**config.mk**
```make
export PLATFORM = ihp-sg13g2
export DESIGN_NAME = rader7_stream
export DESIGN_NICKNAME = d
export VERILOG_FILES = /design/src/rtl/rader7_pkg.sv /design/src/rtl/rader7_fir.sv /design/src/rtl/rader7_stream.sv
export SDC_FILE = /design/constraint.sdc
export NUM_CORES = 1
export LEC_CHECK = 0
export BUFFER_PORTS_ARGS = -buffer_cell sg13g2_buf_4
export CELL_PAD_IN_SITES_DETAIL_PLACEMENT = 1
export CELL_PAD_IN_SITES_GLOBAL_PLACEMENT = 2
export CORE_ASPECT_RATIO = 0.9
export CORE_MARGIN = 20
export CORE_UTILIZATION = 42
export CTS_CLUSTER_SIZE = 8
export DETAILED_ROUTE_END_ITERATION = 8
export PLACE_DENSITY = 0.89
export SLEW_MARGIN = 40
export SYNTH_ARGS = -nofsm -noshare
export SYNTH_HDL_FRONTEND = slang
export SYNTH_SLANG_ARGS = --single-unit
```
**constraint.sdc**
```tcl
create_clock -name clk -period 4.91 [get_ports clk]
set_clock_uncertainty 0.15 [all_clocks]
set_input_delay 0.7365 -clock clk [delete_from_list [all_inputs] [get_ports clk]]
set_output_delay 0.7365 -clock clk [all_outputs]
set_load 0.02 [all_outputs]
```
**src/rtl/rader7_pkg.sv**
```systemverilog
// rader7_pkg: shared types, index tables and twiddle helper for rader7_stream.
// Twiddles are derived from Q16 cos/sin values, rounded to CW bits.
package rader7_pkg;

  typedef enum logic [1:0] {
    LOAD,
    RUN,
    OUT
  } state_t;

  localparam int N          = 7;
  localparam int RUN_CYCLES = 15;

  localparam logic [2:0] PERM [6] = '{3'd5, 3'd4, 3'd6, 3'd2, 3'd3, 3'd1};

  // Bin produced on each of the six convolution outputs
  localparam logic [2:0] BIN [6] = '{3'd1, 3'd3, 3'd2, 3'd6, 3'd4, 3'd5};

  // Twiddle index for FIR tap d: 3^(d-1) mod 7
  localparam int HM [6] = '{5, 1, 3, 2, 6, 4};

  localparam int COS_Q16 [4] = '{65536, 40861, -14583, -59046};
  localparam int SIN_Q16 [4] = '{0, 51238, 63893, 28435};

  function automatic int twiddle(int m, int cw, bit s);
    int     k;
    longint v;
    k = (m > 3) ? N - m : m;
    v = s ? longint'(SIN_Q16[k]) : longint'(COS_Q16[k]);
    if (s && m > 3) v = -v;
    return int'((v * (longint'(1) << (cw - 1)) + 32768) >>> 16);
  endfunction

endpackage

```
**src/rtl/rader7_fir.sv**
```systemverilog
// rader7_fir: 6-tap transposed-form FIR with an int coefficient vector.
// Delay registers carry no reset; outputs are only used once fully primed.
module rader7_fir
  import rader7_pkg::*;
#(
  parameter int W  = 8,
  parameter int AW = 20,
  parameter int H [6] = '{default: 0}
) (
  input  logic                 clk,
  input  logic signed [W-1:0]  x,
  output logic signed [AW-1:0] y
);

  logic signed [AW-1:0] p [6];
  logic signed [AW-1:0] r [5];

  always_comb begin
    for (int i = 0; i < 6; i++) begin
      p[i] = AW'(x) * AW'(H[i]);
    end
  end

  assign y = p[0] + r[0];

  always_ff @(posedge clk) begin
    for (int i = 0; i < 4; i++) begin
      r[i] <= p[i+1] + r[i+1];
    end
    r[4] <= p[5];
  end

endmodule

```
**src/rtl/rader7_stream.sv**
```systemverilog
// rader7_stream: streaming 7-point real-input DFT using Rader's algorithm.
// Define RADER7_STREAM_ROUND_EN for round-half-up on bins 1..6.
module rader7_stream
  import rader7_pkg::*;
#(
  parameter int W  = 8,
  parameter int CW = 9
) (
  input  logic                clk,
  input  logic                reset,
  input  logic signed [W-1:0] x_in,
  input  logic                x_valid,
  output logic                x_ready,
  input  logic                inv,
  output logic signed [W+2:0] y_real,
  output logic signed [W+2:0] y_imag,
  output logic [2:0]          y_idx,
  output logic                y_valid,
  input  logic                y_ready
);

  localparam int AW = W + CW + 3;
  localparam int OW = W + 3;

  localparam int HC [6] = '{
    twiddle(HM[0], CW, 1'b0), twiddle(HM[1], CW, 1'b0),
    twiddle(HM[2], CW, 1'b0), twiddle(HM[3], CW, 1'b0),
    twiddle(HM[4], CW, 1'b0), twiddle(HM[5], CW, 1'b0)
  };
  localparam int HS [6] = '{
    twiddle(HM[0], CW, 1'b1), twiddle(HM[1], CW, 1'b1),
    twiddle(HM[2], CW, 1'b1), twiddle(HM[3], CW, 1'b1),
    twiddle(HM[4], CW, 1'b1), twiddle(HM[5], CW, 1'b1)
  };

`ifdef RADER7_STREAM_ROUND_EN
  localparam logic signed [AW-1:0] RND = AW'(2 ** (CW - 2));
`else
  localparam logic signed [AW-1:0] RND = '0;
`endif

  state_t               state;
  logic [2:0]           lidx;
  logic [3:0]           cnt;
  logic                 inv_q;
  logic signed [W-1:0]  xbuf [N];
  logic signed [OW-1:0] res_re [1:6];
  logic signed [OW-1:0] res_im [1:6];

  logic [2:0]           fidx;
  logic [2:0]           bin_at;
  logic signed [W-1:0]  feed;
  logic signed [AW-1:0] re_sum;
  logic signed [AW-1:0] im_sum;
  logic signed [AW-1:0] im_term;
  logic signed [AW-1:0] re_sh;
  logic signed [AW-1:0] im_sh;
  logic signed [OW-1:0] x0_sum;
  logic signed [OW-1:0] bin_re;
  logic signed [OW-1:0] bin_im;
  logic                 cap;

  // Feed a[1..5], a[0], a[1..5] so cycles 5..10 hold the cyclic outputs
  always_comb begin
    fidx = 3'd0;
    if (cnt <= 4'd4) fidx = 3'(cnt + 4'd1);
    else if (cnt <= 4'd10) fidx = 3'(cnt - 4'd5);
    bin_at = BIN[3'(cnt - 4'd5)];
    cap    = (state == RUN) && (cnt >= 4'd5) && (cnt <= 4'd10);
  end

  assign feed = xbuf[PERM[fidx]];

  rader7_fir #(.W(W), .AW(AW), .H(HC)) u_cos (
    .clk (clk),
    .x   (feed),
    .y   (re_sum)
  );

  rader7_fir #(.W(W), .AW(AW), .H(HS)) u_sin (
    .clk (clk),
    .x   (feed),
    .y   (im_sum)
  );

  assign im_term = inv_q ? im_sum : -im_sum;
  assign re_sh   = (re_sum + RND) >>> (CW - 1);
  assign im_sh   = (im_term + RND) >>> (CW - 1);
  assign bin_re  = OW'(re_sh) + OW'(xbuf[0]);
  assign bin_im  = OW'(im_sh);

  always_comb begin
    x0_sum = '0;
    for (int i = 0; i < N; i++) begin
      x0_sum = x0_sum + OW'(xbuf[i]);
    end
  end

  always_ff @(posedge clk) begin
    if (!reset && state == LOAD && x_valid) begin
      xbuf[lidx] <= x_in;
      if (lidx == 3'd0) inv_q <= inv;
    end
    if (cap) begin
      res_re[bin_at] <= bin_re;
      res_im[bin_at] <= bin_im;
    end
  end

  always_ff @(posedge clk) begin
    if (reset) begin
      state   <= LOAD;
      lidx    <= 3'd0;
      cnt     <= 4'd0;
      x_ready <= 1'b1;
      y_valid <= 1'b0;
      y_real  <= '0;
      y_imag  <= '0;
      y_idx   <= 3'd0;
    end else begin
      unique case (state)
        LOAD: begin
          if (x_valid) begin
            if (lidx == 3'd6) begin
              state   <= RUN;
              lidx    <= 3'd0;
              cnt     <= 4'd0;
              x_ready <= 1'b0;
            end else begin
              lidx <= lidx + 3'd1;
            end
          end
        end
        RUN: begin
          cnt <= cnt + 4'd1;
          if (cnt == 4'(RUN_CYCLES)) begin
            state   <= OUT;
            y_valid <= 1'b1;
            y_idx   <= 3'd0;
            y_real  <= x0_sum;
            y_imag  <= '0;
          end
        end
        OUT: begin
          if (y_ready) begin
            if (y_idx == 3'd6) begin
              state   <= LOAD;
              y_valid <= 1'b0;
              x_ready <= 1'b1;
            end else begin
              y_idx  <= y_idx + 3'd1;
              y_real <= res_re[y_idx + 3'd1];
              y_imag <= res_im[y_idx + 3'd1];
            end
          end
        end
        default: state <= LOAD;
      endcase
    end
  end

endmodule

```
==> results of run 1 <==
flip-flops by register name (all words and copies together), names as in the netlist:
register and cells:
u_cos.r 90, res_im 66, x_ready 1, y_valid 1, y_idx 3, cnt 4
inv_q 1, lidx 3, res_re 66, state 2, y_real 11, u_sin.r 83
y_imag 11, xbuf 56
worst max-delay path, delay by kind of cell (launching register included):
| family | cells | cell delay (ps) |
|---|---|---|
| compound gates | 10 | 1370 |
| buf+inv | 11 | 1430 |
| simple gates | 7 | 660 |
| xor+xnor | 5 | 740 |
| flops | 1 | 210 |
per-layer routing:
| metal | routed length, µm | share of wire, % | global-route usage, % | vias up |
|---|---|---|---|---|
| Metal5 | 422 | 0.27 | 0.0866 | - |
| Metal4 | 5700 | 3.7 | 0.322 | 34 |
| Metal3 | 70200 | 45 | 17.8 | 808 |
| Metal2 | 78200 | 51 | 25.1 | 15100 |
| Metal1 | - | - | - | 16400 |
layout make-up:
type / instances / area share [%]
multi-input combinational: 3396 / 52.6
sequential: 398 / 28.3
timing repair buffer: 759 / 9.39
clock buffer: 65 / 4.28
tie: 398 / 4.19
inverter: 137 / 1.20
clock inverter: 1 / 0.0105
logic make-up after synthesis:
logic type	count (synthesis)
and+or+nand+nor	1540
AOI/OAI and AO/OA	1144
buffers and inverters	737
xor gates and xnor gates	537
DFF	398
muxes	175
other	1
per-stage QoR:
step	instances	hold WS [ps]	setup TNS, ps	util (%)
after detailed placement	4907	34.8	-8070	43.3
after floorplan	4929	33.6	0	-
after CTS	5006	7.93	0	45.5
final	5154	39.8	0	46.8
after global placement	4907	33.9	-2510	43.3
after global routing	5154	42.9	-1300	46.8
final timing paths:
path | startpoint | end | slack (ps) | cells past startpoint
setup / recovery | cnt[0] | res_re[2][9] | 190 | 33
hold / removal | u_cos.r[0][24] | u_cos.r[0][4] | 40 | 0
setup reg to reg | cnt[0] | res_re[2][9] | 190 | 33
hold reg to reg | u_cos.r[0][24] | u_cos.r[0][4] | 40 | 0
report_power, final:
part / internal, µW / switching (µW)
clock network: 1920 / 1040
logic: 3050 / 4370
registers: 5470 / 458
total: 10400 / 5880
repair_timing:
action	CTS	global route
hold buffers	0	2
cloned	0	0
endpoints found under the hold margin	0	2
setup buffers	33	146
gates resized for setup	15	164
endpoints found under the setup margin	72	116
pin swaps	25	128
placed cells by master (no fill, tap or decap), types with 7 or more instances in the layout:
cell type  count
a22oi_1      115
xnor2_1      452
or4_1         13
buf_1        548
nor3_2        11
xor2_1        85
a221oi_1     113
or2_1         64
nand3_1      134
and4_1        12
mux2_1       167
nand2b_1      66
nor2b_2       15
nand2_2       13
tiehi        398
and2_1        79
dfrbpq_1     394
a21oi_2       34
a21o_1        94
nor2_2        21
mux4_1         7
nor2b_1       77
and2_2         7
inv_1        130
and3_1        19
buf_8         14
buf_16        65
a21oi_1      302
or3_1         27
nand2_1      443
nor4_2         8
nand3b_1      26
buf_2        128
buf_4         67
nand4_1       38
nor4_1        16
nor2_1       339
o21ai_1      480
nor3_1        99
==> impl_metrics.py, run 1 <==
metrics = {
    "run_status": {
        "outcome": "complete, no violations",
    },
    "synth": {
        "netlist_instances": 4532,
        "synth_area_per_cell_um2": 13.8,
        "synth_compound_area_share_pct": 18.6,
        "yosys.cell_count.top_type": "o21ai_1",
        "ys_seq_elements": 398,
        "synth.distinct_cells": 47,
        "synth_warnings": 3,
        "synth_xor_area_share_pct": 12.5,
        "synth_flop_cell": "dfrbpq_1",
        "ys_seq_area_share_pct": 31.2,
        "synth_mux_area_share_pct": 5.31,
        "synth_top_area_cell": "dfrbpq_1",
        "yosys-top-cells-area": "dfrbpq_1, xnor2_1, o21ai_1",
        "synth_comb_area_leader": "simple AND/OR/NAND/NOR gates",
        "yosys.area_share.simple_pct": 21.1,
        "synth_top_area_share_pct": 31.2,
        "netlist_top_cells_count": "o21ai_1, xnor2_1, nand2_1, dfrbpq_1, buf_1",
        "netlist_area_mm2": 0.0624,
    },
    "clocking": {
        "clk_pin_slew_ps": 30,
        "h-tree-depth": 3,
        "cts_root_buffer": "buf_16",
        "clockBufferDepth": 3,
        "cts_buffers": 59,
        "cts.sinks": 398,
        "clk_latency_ps": 310,
        "cts_tree": "built",
    },
    "timing": {
        "hold_viol_final": 0,
        "finalSetupViolations": 0,
        "worstMarginPinSlew_ps": 570,
        "max_freq_ghz": 0.212,
        "setup_slack_ps": 190,
        "post-route-min-period_ps": 4720,
        "maxSlewViolCount": 0,
        "timing.final.crit_share_pct": 96.1,
        "drv_fanout": 0,
        "slew_headroom_pct": 77.3,
    },
    "routing": {
        "dr.pass1.iters": 5,
        "vias": 32300,
        "drtIter0Drc": 1970,
        "drc": 0,
        "avgViaCountPerCell": 6.27,
        "ant_nets": 0,
        "route.detailed.wl_per_inst_um": 30.0,
        "drt-total-wl_um": 155000,
    },
    "cells_and_area": {
        "layout-drive-gt1-share_pct": 8.05,
        "n_fill_cell": 10700,
        "seq_area_mm2": 0.0195,
        "nets": 5162,
        "multi_input_area_mm2": 0.0363,
        "antenna_cells": 0,
        "syn_to_final_growth_pct": 10.4,
        "final_area_mm2": 0.0689,
    },
    "min_path": {
        "hp-class": "reg -> reg",
    },
    "critical_path": {
        "slowest_delay_ps": 250,
        "worstPathRequired_ps": 4930,
        "crit_arrival_ps": 4740,
        "slowest_stage": "a221oi_1",
        "crit_type": "reg -> reg",
        "worstPathMaxFanout": 8,
        "worstSetupEndpointType": "flip-flop",
        "startpoint_type": "flip-flop",
    },
    "floorplanning": {
        "die_y_um": 406,
        "die-area_mm2": 0.181,
        "io_pins": 40,
        "core_area_mm2": 0.147,
        "start_util_pct": 42.4,
        "taps": 0,
        "die_x_um": 446,
        "rows": 96,
    },
    "global_route": {
        "grt_overflow_total": 0,
        "grt_max_degree": 9,
        "grt_use_total_pct": 10.7,
        "grt_pass1_vias": 32500,
        "antenna_found_initial": 1,
        "grt_pass1_wl_um": 232000,
    },
    "power_and_ir_drop": {
        "powerDensity_mw_per_mm2": 237,
        "vdd_drop_max_v": 0.00701,
        "power_leakage_uw": 4.73,
        "p_total_uw": 16300,
    },
    "place": {
        "gp_congestion": 0.530,
        "io_buffer_count": 39,
        "hpwl_um": 123000,
        "dpl_cell_area_mm2": 0.0639,
        "pre_cts_ws_ps": -241,
    },
    "run": {
        "max_cap_viol_count": 0,
    },
}
(Power assumes the default switching activity.)
==> run 2: changes to the inputs <==
Clock period 4.91 ns to 4.6 ns, I/O delays scaled along.
==> run 2 against run 1 <==
Against the previous run: the run now ends with setup timing unresolved; register-to-register slack got worse by 310 ps; die area did not move; clock-buffer cell count unchanged; non-clock buffer count up 439; utilization rose by 3.3 points; hold slack better by 1.6 ps; power up 14%; sequential power up 7.1%; sequential cell count did not move; cell area is 7.1% higher; largest power group unchanged.
==> impl_metrics.py, run 2 (same netlist as run 1, synthesis figures left out) <==
metrics = {
    "timing": {
        "tns_ps": -3030,
        "hold_viol_final": 0,
        "rsz0062_at_grt": "true",
        "setup_slack_ps": -118,
        "timing.final.crit_share_pct": 103,
        "post-route-min-period_ps": 4720,
        "max_freq_ghz": 0.212,
        "drv_fanout": 0,
        "worstMarginPinSlew_ps": 567,
        "finalSetupViolations": 42,
        "slew_headroom_pct": 77.4,
        "maxSlewViolCount": 0,
    },
    "critical_path": {
        "worstPathRequired_ps": 4620,
        "worstSetupEndpointType": "flip-flop",
        "slowest_stage": "a221oi_1",
        "crit_type": "reg -> reg",
        "startpoint_type": "flip-flop",
        "slowest_delay_ps": 250,
        "worstPathMaxFanout": 8,
        "crit_arrival_ps": 4740,
    },
    "clocking": {
        "cts_tree": "built",
        "cts.sinks": 398,
        "h-tree-depth": 3,
        "clockBufferDepth": 3,
        "clk_pin_slew_ps": 30,
        "cts_root_buffer": "buf_16",
        "cts_buffers": 59,
        "clk_latency_ps": 300,
    },
    "routing": {
        "ant_nets": 0,
        "vias": 34400,
        "drtIter0Drc": 2220,
        "avgViaCountPerCell": 6.16,
        "route.detailed.wl_per_inst_um": 29.6,
        "drc": 0,
        "drt-total-wl_um": 165000,
        "dr.pass1.iters": 5,
    },
    "floorplanning": {
        "core_area_mm2": 0.147,
        "die-area_mm2": 0.181,
        "taps": 0,
        "die_y_um": 406,
        "start_util_pct": 42.4,
        "rows": 96,
        "io_pins": 40,
        "die_x_um": 446,
    },
    "run_status": {
        "violations": "setup timing",
        "outcome": "complete, but fails checks",
    },
    "cells_and_area": {
        "antenna_cells": 0,
        "largest_reg_flops": 90,
        "final_area_mm2": 0.0738,
        "syn_to_final_growth_pct": 18.3,
        "layout-drive-gt1-share_pct": 11.2,
        "largest-register": "u_cos.r",
        "largestRegisters": "u_cos.r x90, u_sin.r x83",
        "layout_common_cells": "buf_1, o21ai_1, xnor2_1",
        "final_common_cell": "buf_1",
        "nets": 5601,
    },
    "global_route": {
        "grt_overflow_total": 0,
        "grt_pass1_wl_um": 239000,
        "grt_pass1_vias": 33700,
        "grt_use_total_pct": 11.0,
        "grt_max_degree": 9,
        "antenna_found_initial": 0,
    },
    "min_path": {
        "hp-class": "reg -> reg",
    },
    "power_and_ir_drop": {
        "vdd_drop_max_v": 0.0126,
        "power_leakage_uw": 4.42,
        "powerDensity_mw_per_mm2": 252,
        "p_total_uw": 18600,
    },
    "place": {
        "hpwl_um": 127000,
        "gp_congestion": 0.530,
        "dpl_cell_area_mm2": 0.0671,
        "io_buffer_count": 39,
    },
    "run": {
        "max_cap_viol_count": 0,
    },
}
[run 2: changes by cell type in the layout (fill, tap and decap cells not counted), moves of 8 or more]
cell | before | now
buf_2 | 128 | 188
nor2_1 | 339 | 330
a21oi_1 | 302 | 275
nor2_2 | 21 | 30
a21oi_2 | 34 | 61
nor3_2 | 11 | 19
nand2_1 | 443 | 429
buf_8 | 14 | 69
nand2_2 | 13 | 27
buf_4 | 67 | 84
buf_1 | 548 | 850
nor3_1 | 99 | 91
[run 2: repair_timing]
action | 4_1_cts | 5_1_grt
endpoints found under the setup margin | 90 | 113
pin swaps | 46 | 283
setup buffers | 38 | 223
gates cloned | 0 | 0
gates resized for setup | 53 | 328
hold buffers | 0 | 0
[run 2: worst max-delay path: cells and delay by family, from the launching register on]
kind | cells | cell delay [ps]
flops | 1 | 200
compound gates | 15 | 2160
xor+xnor | 2 | 230
buf+inv | 11 | 1120
simple gates | 7 | 730
[run 2: final cells by class]
type,instances,area (µm²)
fill,10700,73500
multi-input combinational,3396,36600
sequential,398,19500
timing repair buffer,1198,11000
clock buffer,65,2950
tie,398,2890
inverter,137,831
clock inverter,1,7.26
[run 2: path summary, 6_finish.rpt]
check | startpoint | endpoint | slack [ps] | cells past startpoint
worst min register to register | u_cos.r[0][82] | u_cos.r[0][62] | 40 | 0
worst max register to register | cnt[1] | res_re[6][10] | -120 | 35
worst max-delay path | cnt[1] | res_re[6][10] | -120 | 35
worst min-delay path | u_cos.r[0][82] | u_cos.r[0][62] | 40 | 0
[run 2: power breakdown]
group          internal (µW)  switching, µW  total, µW
Combinational           4040           5020       9060
Clock                   2050           1120       3170
Sequential              5840            511       6350
[run 2: per-layer routing]
layer,vias up,routed length (µm),global-route usage (%)
Metal5,-,260,0.0264
Metal4,30,8040,0.148
Metal3,1161,72500,18.1
Metal2,16000,84500,26.3
Metal1,17300,-,-
[run 2: metrics by stage]
stage	cells	worst slack (ps)	util [%]	hold slack, ps
2_1_floorplan	4929	310	-	33.6
3_3_place_gp	5275	-276	45.5	33.7
3_5_place_dp	5276	-424	45.5	34.8
4_1_cts	5380	0.890	47.9	43.7
5_1_grt	5593	-424	50.1	47.1
6_report	5593	-118	50.1	41.4
